===== src/rtl/adc_stream_if.sv =====
// adc_stream_if: valid/ready sample stream from the FWFT FIFO head.
// The master drives data/valid. The slave drives ready.
interface adc_stream_if #(
    parameter int BITS = 12
);
    logic [BITS-1:0] out_data;
    logic            out_valid;
    logic            out_ready;

    modport master (
        output out_data,
        output out_valid,
        input  out_ready
    );

    modport slave (
        input  out_data,
        input  out_valid,
        output out_ready
    );
endinterface


===== src/rtl/adc_stream.sv =====
// adc_stream: ADC capture block.
// - Programmable clock divider generates adc_clk.
// - Samples come from the ADC bus or a test-pattern generator.
// - Samples go into a FWFT FIFO that feeds a valid/ready stream.
// - Dropped samples are counted by a saturating overflow counter.
// Optional build macro ADC_TWOS_COMPLEMENT_EN: inverts the sample MSB
// before storage (offset-binary -> two's complement).
module adc_stream #(
    parameter int BITS  = 12,
    parameter int DIVW  = 8,
    parameter int DEPTH = 4,
    parameter int OVFW  = 16
) (
    input  logic             clk,
    input  logic             nreset,
    input  logic             enable,
    input  logic [DIVW-1:0]  div,
    input  logic [1:0]       mode,
    input  logic [BITS-1:0]  adc_data,
    output logic             adc_clk,
    output logic [OVFW-1:0]  overflow_cnt,
    input  logic             clr_overflow,
    adc_stream_if.master     s
);
    localparam int AW = $clog2(DEPTH);

    logic [DIVW-1:0] r_cnt;
    logic [DIVW-1:0] r_d;
    logic            r_en_prev;
    logic [DIVW-1:0] w_div_eff;
    logic [DIVW-1:0] w_d;
    logic [DIVW-1:0] w_d_last;
    logic [DIVW-1:0] w_half;
    logic            w_en_rise;
    logic            w_sample;

    logic [BITS-1:0] r_pcnt;
    logic [BITS-1:0] w_pat_a;
    logic [BITS-1:0] w_pat_5;
    logic [BITS-1:0] w_src;
    logic [BITS-1:0] w_push_data;

    logic [BITS-1:0] r_mem [DEPTH];
    logic [AW-1:0]   r_wr;
    logic [AW-1:0]   r_rd;
    logic [AW:0]     r_count;
    logic            w_full;
    logic            w_empty;
    logic            w_pop;
    logic            w_push;
    logic            w_drop;

    logic [OVFW-1:0] r_ovf;

    // Divider.
    // On the enable-rise cycle the latched divisor is not loaded yet,
    // so the live (clamped) div is used directly. This keeps adc_clk
    // and the wrap point correct from the very first cycle.
    assign w_div_eff = (div < DIVW'(2)) ? DIVW'(2) : div;
    assign w_en_rise = enable && !r_en_prev;
    assign w_d       = w_en_rise ? w_div_eff : r_d;
    assign w_d_last  = w_d - DIVW'(1);
    assign w_half    = w_d >> 1;
    assign w_sample  = enable && (r_cnt == w_d_last);
    assign adc_clk   = nreset && enable && (r_cnt < w_half);

    // Divider counter and divisor latch.
    // The divisor is reloaded only at a period wrap or when enable rises.
    always_ff @(posedge clk or negedge nreset) begin
        if (!nreset) begin
            r_cnt     <= '0;
            r_d       <= DIVW'(2);
            r_en_prev <= 1'b0;
        end else begin
            r_en_prev <= enable;
            if (!enable) begin
                r_cnt <= '0;
            end else if (w_sample) begin
                r_cnt <= '0;
                r_d   <= w_div_eff;
            end else begin
                r_cnt <= r_cnt + DIVW'(1);
                if (w_en_rise) begin
                    r_d <= w_div_eff;
                end
            end
        end
    end

    // Alternating test patterns, MSB first: 1010... and 0101...
    always_comb begin
        w_pat_a = '0;
        w_pat_5 = '0;
        for (int unsigned i = 0; i < BITS; i++) begin
            w_pat_a[i] = ((i % 2) == 1);
            w_pat_5[i] = ((i % 2) == 0);
        end
    end

    // Sample source select, with optional MSB inversion before storage.
    always_comb begin
        w_src = '0;
        case (mode)
            2'd0:    w_src = adc_data;
            2'd1:    w_src = {BITS{r_pcnt[0]}};
            2'd2:    w_src = r_pcnt;
            default: w_src = r_pcnt[0] ? w_pat_5 : w_pat_a;
        endcase
`ifdef ADC_TWOS_COMPLEMENT_EN
        w_push_data = {~w_src[BITS-1], w_src[BITS-2:0]};
`else
        w_push_data = w_src;
`endif
    end

    // Pattern counter.
    // Advances on every sample event, including dropped ones.
    always_ff @(posedge clk or negedge nreset) begin
        if (!nreset) begin
            r_pcnt <= '0;
        end else if (w_sample) begin
            r_pcnt <= r_pcnt + BITS'(1);
        end
    end

    // FIFO control.
    // A pop on the same edge frees the slot for a push into a full FIFO.
    assign w_full      = (r_count == (AW+1)'(DEPTH));
    assign w_empty     = (r_count == '0);
    assign s.out_valid = !w_empty;
    assign s.out_data  = w_empty ? '0 : r_mem[r_rd];
    assign w_pop       = !w_empty && s.out_ready;
    assign w_push      = w_sample && (!w_full || w_pop);
    assign w_drop      = w_sample && !w_push;

    // FIFO storage.
    // Contents need no reset: the output is gated by the occupancy count.
    always_ff @(posedge clk) begin
        if (w_push) begin
            r_mem[r_wr] <= w_push_data;
        end
    end

    // FIFO pointers and occupancy.
    always_ff @(posedge clk or negedge nreset) begin
        if (!nreset) begin
            r_wr    <= '0;
            r_rd    <= '0;
            r_count <= '0;
        end else begin
            if (w_push) begin
                r_wr <= r_wr + AW'(1);
            end
            if (w_pop) begin
                r_rd <= r_rd + AW'(1);
            end
            if (w_push && !w_pop) begin
                r_count <= r_count + (AW+1)'(1);
            end else if (!w_push && w_pop) begin
                r_count <= r_count - (AW+1)'(1);
            end
        end
    end

    // Saturating drop counter.
    // A clear takes priority over a drop on the same edge.
    always_ff @(posedge clk or negedge nreset) begin
        if (!nreset) begin
            r_ovf <= '0;
        end else if (clr_overflow) begin
            r_ovf <= '0;
        end else if (w_drop && (r_ovf != '1)) begin
            r_ovf <= r_ovf + OVFW'(1);
        end
    end

    assign overflow_cnt = r_ovf;
endmodule


===== src/flat_wrapper.sv =====
// flat-port wrapper written by rule: the top's interface ports become plain ports
module adc_stream_flat 
#(
    parameter int BITS  = 12,
    parameter int DIVW  = 8,
    parameter int DEPTH = 4,
    parameter int OVFW  = 16
)
  (clk, nreset, enable, div, mode, adc_data, adc_clk, overflow_cnt, clr_overflow, s_out_data, s_out_valid, s_out_ready);
  adc_stream_if #(.BITS(BITS)) s_i ();
  input  logic clk;
  input  logic nreset;
  input  logic enable;
  input  logic [DIVW-1:0] div;
  input  logic [1:0] mode;
  input  logic [BITS-1:0] adc_data;
  output logic adc_clk;
  output logic [OVFW-1:0] overflow_cnt;
  input  logic clr_overflow;
  output wire logic [$bits(s_i.out_data)-1:0] s_out_data;
  output wire logic [$bits(s_i.out_valid)-1:0] s_out_valid;
  input wire logic [$bits(s_i.out_ready)-1:0] s_out_ready;
  assign s_out_data = s_i.out_data;
  assign s_out_valid = s_i.out_valid;
  assign s_i.out_ready = s_out_ready;
  adc_stream #(.BITS(BITS), .DIVW(DIVW), .DEPTH(DEPTH), .OVFW(OVFW)) u_core (.clk(clk), .nreset(nreset), .enable(enable), .div(div), .mode(mode), .adc_data(adc_data), .adc_clk(adc_clk), .overflow_cnt(overflow_cnt), .clr_overflow(clr_overflow), .s(s_i));
endmodule

===== config.mk =====
export PLATFORM = ihp-sg13g2
export DESIGN_NAME = adc_stream_flat
export DESIGN_NICKNAME = d
export VERILOG_FILES = /design/src/rtl/adc_stream_if.sv /design/src/rtl/adc_stream.sv /design/src/flat_wrapper.sv
export SDC_FILE = /design/constraint.sdc
export NUM_CORES = 1
export LEC_CHECK = 0
export BUFFER_PORTS_ARGS = -buffer_cell sg13g2_buf_2
export CAP_MARGIN = 20
export CORE_MARGIN = 24
export CORE_UTILIZATION = 55
export CTS_BUF_LIST = sg13g2_buf_8
export DETAILED_ROUTE_END_ITERATION = 10
export PLACE_DENSITY_LB_ADDON = 0.12
export SLEW_MARGIN = 25
export SYNTH_ARGS = -nofsm -noshare
export SYNTH_HDL_FRONTEND = slang
export SYNTH_SLANG_ARGS = --single-unit

===== constraint.sdc =====
create_clock -name clk -period 2.45 [get_ports clk]
set_input_delay 0.49 -clock clk [delete_from_list [all_inputs] [get_ports clk]]
set_output_delay 0.49 -clock clk [all_outputs]
set_load 0.1 [all_outputs]

# --- After elaboration in Yosys (flattened, before gate mapping) ---
# Memories as Yosys holds them, arrays and structs flattened.
# Index checks and enable logic that the tools add are counted.
word_totals:
  out_inout_bits: 30
  memories: 1
  ram_bits: 48
  register_bits: 52
  wordCells: 58
memory_table:
  columns: ["memory", "depth", "width", "read_ports", "rd_clocked_by_memory_dff", "write_ports", "line", "source"]
  rows:
  - ["u_core.r_mem", 4, 12, 1, 0, 1, "adc_stream.sv:43", "logic [BITS-1:0] r_mem [DEPTH];"]
classes:
  reduce_logical: 20
  n_lt_le_gt_ge: 2
  n_addsub: 8
  muxes: 14
  n_eq_ne: 5
op_table:
  columns: ["operator", "count"]
  rows:
  - ["8-bit 2-to-1 mux", 5]
  - ["12-bit one-hot mux with 3 select lines", 1]
  - ["16-bit 2-to-1 mux", 2]
  - ["12-bit 2-to-1 mux", 2]
  - ["16-bit by 1-bit adder with 16-bit output (second input constant)", 1]
  - ["16-bit != test (second input constant)", 1]
  - ["12-bit by 1-bit adder with 12-bit output (second input constant)", 1]
  - ["1-bit logical AND", 10]
  - ["8-bit by 1-bit adder with 8-bit output (second input constant)", 1]
  - ["8-bit == test", 1]
  - ["8-bit by 2-bit less-than comparator with 1-bit output (second input constant)", 1]
  - ["8-bit by 7-bit less-than comparator with 1-bit output", 1]
  - ["8-bit by 1-bit subtractor with 8-bit output (second input constant)", 1]
  - ["3-bit 2-to-1 mux", 2]
  - ["1-bit zero test", 5]
  - ["2-bit by 1-bit adder with 2-bit output (second input constant)", 2]
  - ["2-bit nonzero test", 2]
  - ["3-bit by 1-bit adder with 3-bit output (second input constant)", 1]
  - ["3-bit == test (second input constant)", 1]
  - ["3-bit zero test", 1]
  - ["3-bit by 1-bit subtractor with 3-bit output (second input constant)", 1]
  - ["2-bit by 1-bit == test with 1-bit output (second input constant)", 1]
  - ["2-bit == test (second input constant)", 1]
  - ["2-bit zero test", 1]
  - ["2 further kinds", 3]

# --- Depth between registers and ports, before layout ---
# Gate-level depths: netlist of the first run.
logic_depth:
  ltp_word: 12
  mapped_depth: 15
  mapped_depth_nobuf: 9

# --- Least setup slack after synthesis of the first run ---
# OpenSTA, ideal clock, no wires.
synth_timing:
  kind: "input port to output port"
  from: "input enable"
  to: "output adc_clk"
  t_arrival_ns: 1.914
  cell_stages: 10
  setup_slack_ns: 0.046
  n_path_buf: 1
  path_cell_list: "buf_8 nor2b_1 o21ai_1 a21oi_1 a21oi_1 or3_1 a221oi_1 a221oi_1 or4_1 o21ai_1"
synth_via:
  elab_chain_len: 4
  word_cells_on_any_way: 5
synth_lines:
  columns: ["element", "line", "source"]
  rows:
  - ["start, declared", "flat_wrapper.sv:13", "input logic enable;"]
  - ["1-bit logical AND", "adc_stream.sv:60", "assign w_en_rise = enable && !r_en_prev;"]
  - ["8-bit 2-to-1 mux", "adc_stream.sv:61", "assign w_d = w_en_rise ? w_div_eff : r_d;"]
  - ["8-bit by 7-bit less-than comparator with 1-bit output", "adc_stream.sv:65", "assign adc_clk = nreset && enable && (r_cnt < w_half);"]
  - ["1-bit logical AND *", "adc_stream.sv:65", null]
  - ["end, declared", "flat_wrapper.sv:17", "output logic adc_clk;"]
# Every way passes the cells marked *; elsewhere a longest branch is shown, timed or not.

# --- Worst setup path in the final report of the first run ---
layout_timing:
  from: "input div[6]"
  to: "output adc_clk"
layout_via:
  elab_chain_len: 5
layout_lines:
  columns: ["element", "line", "source"]
  rows:
  - ["start, declared", "flat_wrapper.sv:14", "input logic [DIVW-1:0] div;"]
  - ["8-bit by 2-bit less-than comparator with 1-bit output", "adc_stream.sv:59", "assign w_div_eff = (div < DIVW'(2)) ? DIVW'(2) : div;"]
  - ["8-bit 2-to-1 mux *", "adc_stream.sv:59", null]
  - ["8-bit 2-to-1 mux *", "adc_stream.sv:61", null]
  - ["8-bit by 7-bit less-than comparator with 1-bit output *", "adc_stream.sv:65", null]
  - ["1-bit logical AND *", "adc_stream.sv:65", null]
# Marks and branches as above.

==> results.md, run 1 <==
* Hold depth at 2
* Post-synthesis cell type count at 36
* CTS tree: built
* Routed vias at 4074
* Slew Viols, Final at 0
* Largest net degree at the start of global routing at 17
* Pre-CTS setup slack at -18.9 ps
* Clock sink count at 100
* R2r startpoint: u_core.r_en_prev
* # placed instances at 660
* Crit. End Element: output port
* I/O pin count at 57
* Die area at 33100 um2
* Post-detail-place hpwl at roughly 13000 um
* Die height at ~180 um
* Syn-to-layout area delta at 13.5%
* Root Driver: buf_8
* First-pass GRT wire length at 27200 um
* Number of global-route vias before repair at 4265
* Cts hold-fix bufs at 0
* Routed vias/inst at 5.90
* Well Taps at 0
* Final setup fails at 0
* Flop2flop setup slack at 270 ps
* CTS H-Tree Depth at 4
* Finished Layout Cells at 690
* Synth Register Bits at 100
* Antenna cells at 0
* Leakage at between 0.4 and 0.5 uW
* Reg-to-Reg End: u_core.r_d[2]
* Maximum vdd drop at around 0.005 V
* Worst Hold Class: flop to flop
* Share of post-route cells with drive strength above 1 at between 10% and 20%
* 1st-pass router iterations at 4
* YS warnings at 1
* Max-fanout violation count at 1
* Cell Area, Synth at 9850 um2
* Multi-input logic area at between 4000 and 5000 um2
* Worst Skew at approximately 5.5 ps
* Deepest clock path buffer count at 2
* Initial Utilization at 57.5%
* PortBufs at 56
* Hold Fails Final Rpt at 0
* CP arrival at approximately 1900 ps
* Final core occ at 65.2%
* Worst-Margin Slew at 353 ps
* Clock latency at the later pin of the worst-skew pair at 230 ps
* Routed len/inst at 24.4 um
* Area of the core at 17100 um2
* Setup ws final at 101 ps
* Top fanout value on the critical path at 3
* Hold Crit Start: u_core.r_mem[1][9]
* Post-route ant nets at 0
* Clk slew on worst S/H paths at 30 ps
* FF-to-FF path depth at 10
* # fillers at 839
* Drt total wl at 16900 um
* Worst setup path startpoint: div[6]
* CTS buffer count at 17
* Worst setup path class: primary input to output port
* Pwr Total at 3840 uW
* Violations in the final reports: max-fanout violations
* Max-slew headroom at 85.9%
* Register area at 4900 um2
* Share of the yosys chip area belonging to registers at 49.7%
* WHS Endpoint: u_core.r_mem[1][9]
* Detailed Route Iter0 Violations at 210
* Required time of the critical path at 1960 ps
* Maximum clock rate at 426 MHz
* Leading cell types in the layout, fill and taps excluded: dfrbpq_1 (100), nand2_1 (72), o21ai_1 (66)
* Final period demand of the worst path at about 2300 ps
* Mapped Cells at between 500 and 600
* Global Route Usage Sum at 7.03%
* Final GP Congestion at about 0.51
* Max cap viols at 0
* Status: finished, violations left
* Most common cell after layout, fill and taps aside: dfrbpq_1
* Die span in x at 182 um
* Initial antenna violation count at 0
* Post-route DRC at 0
* Fin nets at between 700 and 800
* Power Density at 343 nW/um2
* Worst setup SP type: primary input
* Rows at 34
* Grt total ovfl at 0
* Avg Cell Area, Syn at 17.6 um2
* Tcrit/Tclk final at 95.9%
-- worst max-delay path by stage --
stage / endpoint / slack, ps / cells past startpoint
6_report: adc_clk / 100 / 11
5_1_grt: adc_clk / -9 / 11
4_1_cts: adc_clk / 20 / 11
3_5_place_dp: u_core.r_mem[1][6] / -20 / 11
3_3_place_gp: u_core.r_mem[3][7] / 10 / 12
2_1_floorplan: adc_clk / 50 / 10
-- worst max-delay path, stage by stage --
cell	delay, ps
buf_8	60
nor4_2	170
a21oi_2	110
a21oi_2	100
a21oi_2	80
or3_1	140
a221oi_1	150
a221oi_1	70
or4_1	220
o21ai_1	110
buf_16	150
-- layout make-up --
| cell class | count | share of cell area, % |
|---|---|---|
| multi-input cells | 389 | 39.1 |
| flip-flops and latches | 100 | 43.8 |
| tie cells | 48 | 3.11 |
| inverters | 26 | 1.27 |
| clock inverters | 12 | 0.584 |
| repair buffers | 98 | 8.52 |
| clock buffers | 17 | 3.59 |
-- Yosys cell counts --
library cell / count / area (um2)
a21o_1: 3 / 38.1
a21oi_1: 8 / 72.6
a221oi_1: 5 / 72.6
and2_1: 10 / 90.7
and3_1: 2 / 25.4
and4_1: 4 / 58.1
buf_1: 23 / 167
buf_16: 1 / 45.4
buf_2: 13 / 118
buf_4: 2 / 29.0
buf_8: 4 / 94.3
dfrbpq_1: 100 / 4900
inv_1: 26 / 142
mux2_1: 29 / 526
mux4_1: 13 / 495
nand2_1: 72 / 523
nand2_2: 1 / 10.9
nand2b_1: 4 / 36.3
nand2b_2: 1 / 14.5
nand3_1: 12 / 109
nand3b_1: 6 / 76.2
nand4_1: 8 / 87.1
nor2_1: 47 / 341
nor2_2: 1 / 10.9
nor2b_1: 14 / 127
nor3_1: 18 / 163
nor3_2: 1 / 16.3
nor4_1: 9 / 98.0
nor4_2: 1 / 21.8
o21ai_1: 66 / 599
or2_1: 7 / 63.5
or3_1: 3 / 38.1
or4_1: 2 / 29.0
tiehi: 1 / 7.26
xnor2_1: 36 / 523
xor2_1: 6 / 87.1
-- power breakdown --
group | total, uW | switching [uW] | internal [uW]
clock | 936 | 415 | 521
sequential | 2380 | 60.7 | 2320
combinational | 528 | 215 | 313
-- timing repair --
item | CTS | global route
hold endpoints to repair | 0 | 0
resized for setup | 0 | 7
endpoints found under the setup margin | 0 | 1
setup buffers | 0 | 1
-- metal layers --
layer	wire length [um]	GRT usage [%]	vias to the layer above
Metal1	-	-	2189
Metal2	9550	18.8	1817
Metal3	7070	10.3	58
Metal4	234	0	10
Metal5	16	0	-
-- cells by family after synthesis --
group,share of synthesized area [%]
flops,49.7
simple gates,19.7
mux,10.4
compound gates,7.94
other cells,0.0737
buf+inv,6.04
xor+xnor,6.19
-- per-stage QoR --
| stage | setup TNS, ps | area, um2 | hold slack, ps |
|---|---|---|---|
| 5_1_grt | -9.49 | 11200 | 302 |
| 3_5_place_dp | -54.8 | 10700 | 279 |
| 2_1_floorplan | 0 | 10200 | 260 |
| 3_3_place_gp | 0 | 10700 | 271 |
| 4_1_cts | 0 | 11100 | 288 |
| 6_report | 0 | 11200 | 285 |
-- flip-flops by register name, indices dropped and copies added (netlist names) --
| name | flops |
|---|---|
| u_core.overflow_cnt | 16 |
| u_core.r_mem | 48 |
| u_core.r_d | 8 |
| u_core.r_count | 3 |
| u_core.r_wr | 2 |
| u_core.r_rd | 2 |
| u_core.r_pcnt | 12 |
| u_core.r_en_prev | 1 |
| u_core.r_cnt | 8 |
Note: power is estimated with default switching activity, not from simulation.
==> run 2: changes to the inputs <==
clock period = 2.9 ns   (was 2.45 ns; I/O delays follow)
==> run 2 against run 1 <==
  * The run still ends with max-fanout violations unresolved
  * Routed wire length fell by 2.2%
  * Flip-flop and latch count stayed put
  * Clock power decreased by 17%
  * Die area unchanged
  * Sequential share of layout area increased by 0.72 points
  * Combinational power fell by 17%
  * First-iteration DRC count shrank 2.4%
  * Largest cell class unchanged
==> results.md, run 2 (same netlist as run 1, synthesis figures left out) <==
* Max reg flops at 48
* Hold Crit Start: u_core.r_mem[3][9]
* Final GP Congestion at 0.507
* Post-route DRC at 0
* Top fanout value on the critical path at 5
* Area of the core at between 15000 and 20000 um2
* Max-fanout violation count at 1
* Root Driver: buf_8
* Max-slew headroom at between 70% and 80%
* CTS buffer count at 17
* CTS resizes at 0
* Setup ws final at 203 ps
* Final setup fails at 0
* CTS H-Tree Depth at 4
* Fin nets at a little over 700
* Die height at 182 um
* Slowest CP cell: buf_2
* Maximum clock rate at between 300 and 400 MHz
* Crit. path cell count at 11
* Power Density at 293 nW/um2
* Initial antenna violation count at 0
* Crit. End Element: output port
* Clock latency at the later pin of the worst-skew pair at 230 ps
* Required time of the critical path at 2320 ps
* Deepest clock path buffer count at 2
* Worst setup SP type: primary input
* Status: finished, violations left
* CTS tree: built
* Die span in x at 182 um
* Number of global-route vias before repair at approximately 4200
* Post-detail-place hpwl at 12900 um
* R2r startpoint: u_core.r_en_prev
* Clock sink count at 100
* Rows at 34
* Post-route ant nets at 0
* Worst Skew at 5.06 ps
* I/O pin count at between 50 and 60
* Finished Layout Cells at 687
* Drt total wl at 16500 um
* Worst-Margin Slew at 565 ps
* Die area at 33100 um2
* CP max stage delay at 240 ps
* Hold Fails Final Rpt at 0
* Worst Hold Class: flop to flop
* Detailed Route Iter0 Violations at slightly above 200
* Initial Utilization at 57.5%
* Reg-to-Reg End: u_core.r_mem[1][3]
* Worst setup path class: primary input to output port
* # placed instances at roughly 660
* Clk slew on worst S/H paths at 30 ps
* Antenna cells at 0
* CP most frequent cell: a21oi_1
* Tcrit/Tclk final at 93.0%
* CP arrival at 2120 ps
* Most common cell after layout, fill and taps aside: dfrbpq_1
* Violations in the final reports: max-fanout violations
* Routed vias/inst at 5.92
* Leakage at 0.436 uW
* Well Taps at 0
* PortBufs at 56
* Global Route Usage Sum at 6.89%
* FF-to-FF path depth at 10
* Max cap viols at 0
* Number of post-CTS setup repair buffers at 0
* Cts hold-fix bufs at 0
* 1st-pass router iterations at 4
* Crit path cell chain: buf_2 -> nor4_2 -> a21oi_1 -> a21oi_1 -> a21oi_1 -> or3_1 -> a221oi_1 -> a221oi_1 -> or4_1 -> o21ai_1 -> buf_2
* First-pass GRT wire length at 26900 um
* CP bufs+invs at 2
* Setup repair after global routing missed its margin: no
* Crit path max-delay family: compound AO/OA/AOI/OAI gates
* Maximum vdd drop at ~0.0034 V
* Share of post-route cells with drive strength above 1 at 11.6%
* Largest net degree at the start of global routing at 17
* Pre-CTS setup slack at 172 ps
* WHS Endpoint: u_core.r_mem[3][9]
* Syn-to-layout area delta at 11.7%
* Flop2flop setup slack at 650 ps
* Min Hold Slack at 284 ps
* Largest Register: u_core.r_mem
* Routed vias at 4066
* Final period demand of the worst path at 2700 ps
* Hold depth at 2
* Final core occ at 64.2%
* Routed len/inst at 24.0 um
* Slew Viols, Final at 0
* Grt total ovfl at 0
* Leading cell types in the layout, fill and taps excluded: dfrbpq_1 (100), nand2_1 (72), o21ai_1 (66)
* TNS Setup at 0 ps
-- run 2: cell types whose count changed in the layout (fill, tap and decap cells not counted) --
cell     previous run  this run
a21oi_1             5         8
a21oi_2             3         0
buf_1              27        37
buf_16              1         0
buf_2              61        58
buf_4               6         0
buf_8              20        17
nor2_1             46        47
nor2_2              2         1
nor2b_1            13        14
nor2b_2             1         0
-- run 2: worst register-to-register path: cells and delay by family (launching register included) --
kind | cells | stage delay [ps]
AOI/OAI and AO/OA | 1 | 130
DFF | 1 | 200
buffers and inverters | 2 | 370
and+or+nand+nor | 6 | 1170
muxes | 1 | 250
-- run 2: metrics by stage --
step                      total power (uW)  cell area [um2]
after global routing                  3320            11000
after floorplan                       2380            10200
after global placement                2450            10500
after CTS                             3230            11000
after detailed placement              2460            10500
final                                 3220            11000
-- run 2: worst max-delay path by stage --
stage	start	endpoint	slack, ps
6_report	div[2]	adc_clk	200
2_1_floorplan	enable	adc_clk	320
5_1_grt	div[2]	adc_clk	90
3_5_place_dp	enable	u_core.r_mem[1][2]	170
3_3_place_gp	div[2]	adc_clk	260
4_1_cts	div[2]	adc_clk	220
-- run 2: area by class of cell --
type	instances	area [um2]
clock buffer	17	401
clock inverter	12	65.3
timing repair buffer	95	795
tie	48	348
sequential	100	4900
multi-input combinational	389	4350
fill	874	6150
inverter	26	142
-- run 2: power by group --
group,total (uW),switching [uW],internal (uW)
logic,437,181,256
registers,2000,46.6,1960
clock network,778,338,440
total,3220,565,2650
-- run 2: layer usage --
metal	GRT usage, %	part of all wire (%)	wire [um]
Metal2	18.4	57	9360
Metal3	10.1	42	6920
Metal4	0	1.3	216
Metal5	0	0	0
==> run 3: changes to the inputs <==
REMOVE_ABC_BUFFERS = 1   (was default)
clock period = 3.4 ns   (was 2.9 ns; I/O delays follow)
==> run 3 against run 2 <==
  * The run still ends with max-fanout violations unresolved
  * Global-route usage is 0.20 points lower
  * Count of clock-buffer cells in the layout stayed put
  * Sequential share of layout area is 0.074 points lower
  * Non-clock buffer count stayed put
  * Combinational power is 16% lower
  * Sequential power is 15% lower
  * Via count is 2.2% lower
==> results.md, run 3 (same netlist as run 1, synthesis figures left out) <==
* Area of the core at 17100 um2
* Final core occ at 64.3%
* Metal3 wire length at 6870 um
* Setup crit end: adc_clk
* R2r startpoint: u_core.r_en_prev
* Worst Hold Class: flop to flop
* Max reg flops at 48
* Worst setup path class: primary input to output port
* Required time of the critical path at 2720 ps
* Largest net degree at the start of global routing at 17
* Maximum vdd drop at between 0.002 and 0.0025 V
* CP max stage delay at 240 ps
* Power Density at 249 nW/um2
* FF-to-FF path depth at 12
* Max cap viols at 0
* Reg-to-Reg End: u_core.r_mem[2][2]
* Drt total wl at 16100 um
* Initial antenna violation count at 0
* DR WL Metal4 at 212 um
* # placed instances at 658
* Final setup fails at 0
* CTS H-Tree Depth at 4
* Maximum clock rate at 346 MHz
* Crit path cell chain: buf_2 -> nor4_2 -> a21oi_1 -> a21oi_1 -> a21oi_1 -> or3_1 -> a221oi_1 -> a221oi_1 -> or4_1 -> o21ai_1 -> buf_2
* Flop2flop setup slack at 1000 ps
* CTS tree: built
* Placed inst area at between 10000 and 15000 um2
* Root Driver: buf_8
* Final GP Congestion at 0.513
* CP arrival at 2210 ps
* Clock latency at the later pin of the worst-skew pair at 230 ps
* First-pass GRT wire length at 25900 um
* Detailed Route Iter0 Violations at ~200
* Final period demand of the worst path at 2890 ps
* Die height at 182 um
* Deepest clock path buffer count at 2
* Post-route DRC at 0
* Largest Register: u_core.r_mem
* Routed vias at 3977
* Multi-input logic area at 4350 um2
* Number of global-route vias before repair at 4101
* Number of post-CTS setup repair buffers at 0
* Setup repair after global routing missed its margin: no
* Die span in x at 182 um
* Syn-to-layout area delta at 11.8%
* # fillers at between 800 and 900
* Post-detail-place hpwl at about 13000 um
* Worst-Margin Slew at 526 ps
* Crit path max-delay family: compound AO/OA/AOI/OAI gates
* Worst setup path startpoint: div[2]
* PortBufs at 56
* Post-route cell area at 11000 um2
* Finished Layout Cells at 687
* Leading cell types in the layout, fill and taps excluded: dfrbpq_1 (100), nand2_1 (72), o21ai_1 (66)
* Metal2 WL at 9020 um
* Hold Fails Final Rpt at 0
* CP bufs+invs at 2
* Clk slew on worst S/H paths at 30 ps
* Rows at 34
* Routed len/inst at 23.4 um
* Die area at 33100 um2
* CTS resizes at 0
* Global Route Usage Sum at 6.69%
* Worst Skew at roughly 5.4 ps
* Slowest CP cell: buf_2
* I/O pin count at 57
* Crit. End Element: output port
* CTS buffer count at 17
* Grt total ovfl at 0
* Most common cell after layout, fill and taps aside: dfrbpq_1
* Cts hold-fix bufs at 0
* Max-fanout violation count at 1
* Post-route ant nets at 0
* Antenna cells at 0
* Top fanout value on the critical path at 5
* Well Taps at 0
* Status: finished, violations left
* Leakage at ~0.44 uW
* Tcrit/Tclk final at about 85%
* CP most frequent cell: a21oi_1
* Violations in the final reports: max-fanout violations
* 1st-pass router iterations at 4
* Worst setup SP type: primary input
* Clock sink count at 100
* Routed vias/inst at approximately 5.8
* Share of post-route cells with drive strength above 1 at 11.8%
* TNS Setup at 0 ps
* Slew Viols, Final at 0
* Initial Utilization at a little under three fifths
* Crit. path cell count at 11
* Max-slew headroom at 79.0%
* Register area at 4900 um2
* Fin nets at roughly 700
run 3: cell types whose count changed in the layout (fill, tap and decap cells not counted):
cell	previous run	this run
buf_1	37	36
buf_4	0	3
buf_2	58	56
run 3: where the power goes:
part           switching, uW  total, uW  internal [uW]
logic                    147        366            218
clock network            291        666            375
registers               42.0       1710           1670
total                    480       2740           2260
run 3: cell type report:
class,count,area share (%)
Sequential cell,100,44.5
Multi-Input combinational cell,389,39.5
Timing Repair Buffer,95,7.38
Clock buffer,17,3.64
Tie cell,48,3.16
Inverter,26,1.28
Clock inverter,12,0.593
run 3: worst min-delay path, delay by kind of cell, from the launching register on:
family | cells | cell delay, ps
AOI/OAI and AO/OA | 1 | 40
DFF | 1 | 180
and+or+nand+nor | 1 | 40
run 3: per-layer routing:
metal | GRT usage [%] | part of all wire (%)
Metal2 | 17.0 | 56
Metal3 | 10.4 | 43
Metal4 | 0 | 1.3
Metal5 | 0 | 0
run 3: how the worst min path moves through the flow:
| stage | to | start | cells past startpoint | slack, ps |
|---|---|---|---|---|
| 5_1_grt | u_core.r_mem[1][5] | u_core.r_mem[1][5] | 2 | 300 |
| 6_report | u_core.r_mem[1][3] | u_core.r_mem[1][3] | 2 | 280 |
| 3_3_place_gp | u_core.r_pcnt[11] | u_core.r_pcnt[11] | 1 | 270 |
| 3_5_place_dp | u_core.r_pcnt[11] | u_core.r_pcnt[11] | 1 | 280 |
| 2_1_floorplan | u_core.r_pcnt[11] | u_core.r_pcnt[11] | 1 | 260 |
| 4_1_cts | u_core.r_pcnt[11] | u_core.r_pcnt[11] | 1 | 280 |
run 3: through the flow:
stage | setup slack [ps] | hold slack (ps) | power, uW
floorplan | 545 | 260 | 2010
global placement | 514 | 271 | 2090
detailed placement | 472 | 276 | 2090
CTS | 508 | 284 | 2760
global route | 368 | 300 | 2840
finish | 506 | 283 | 2740
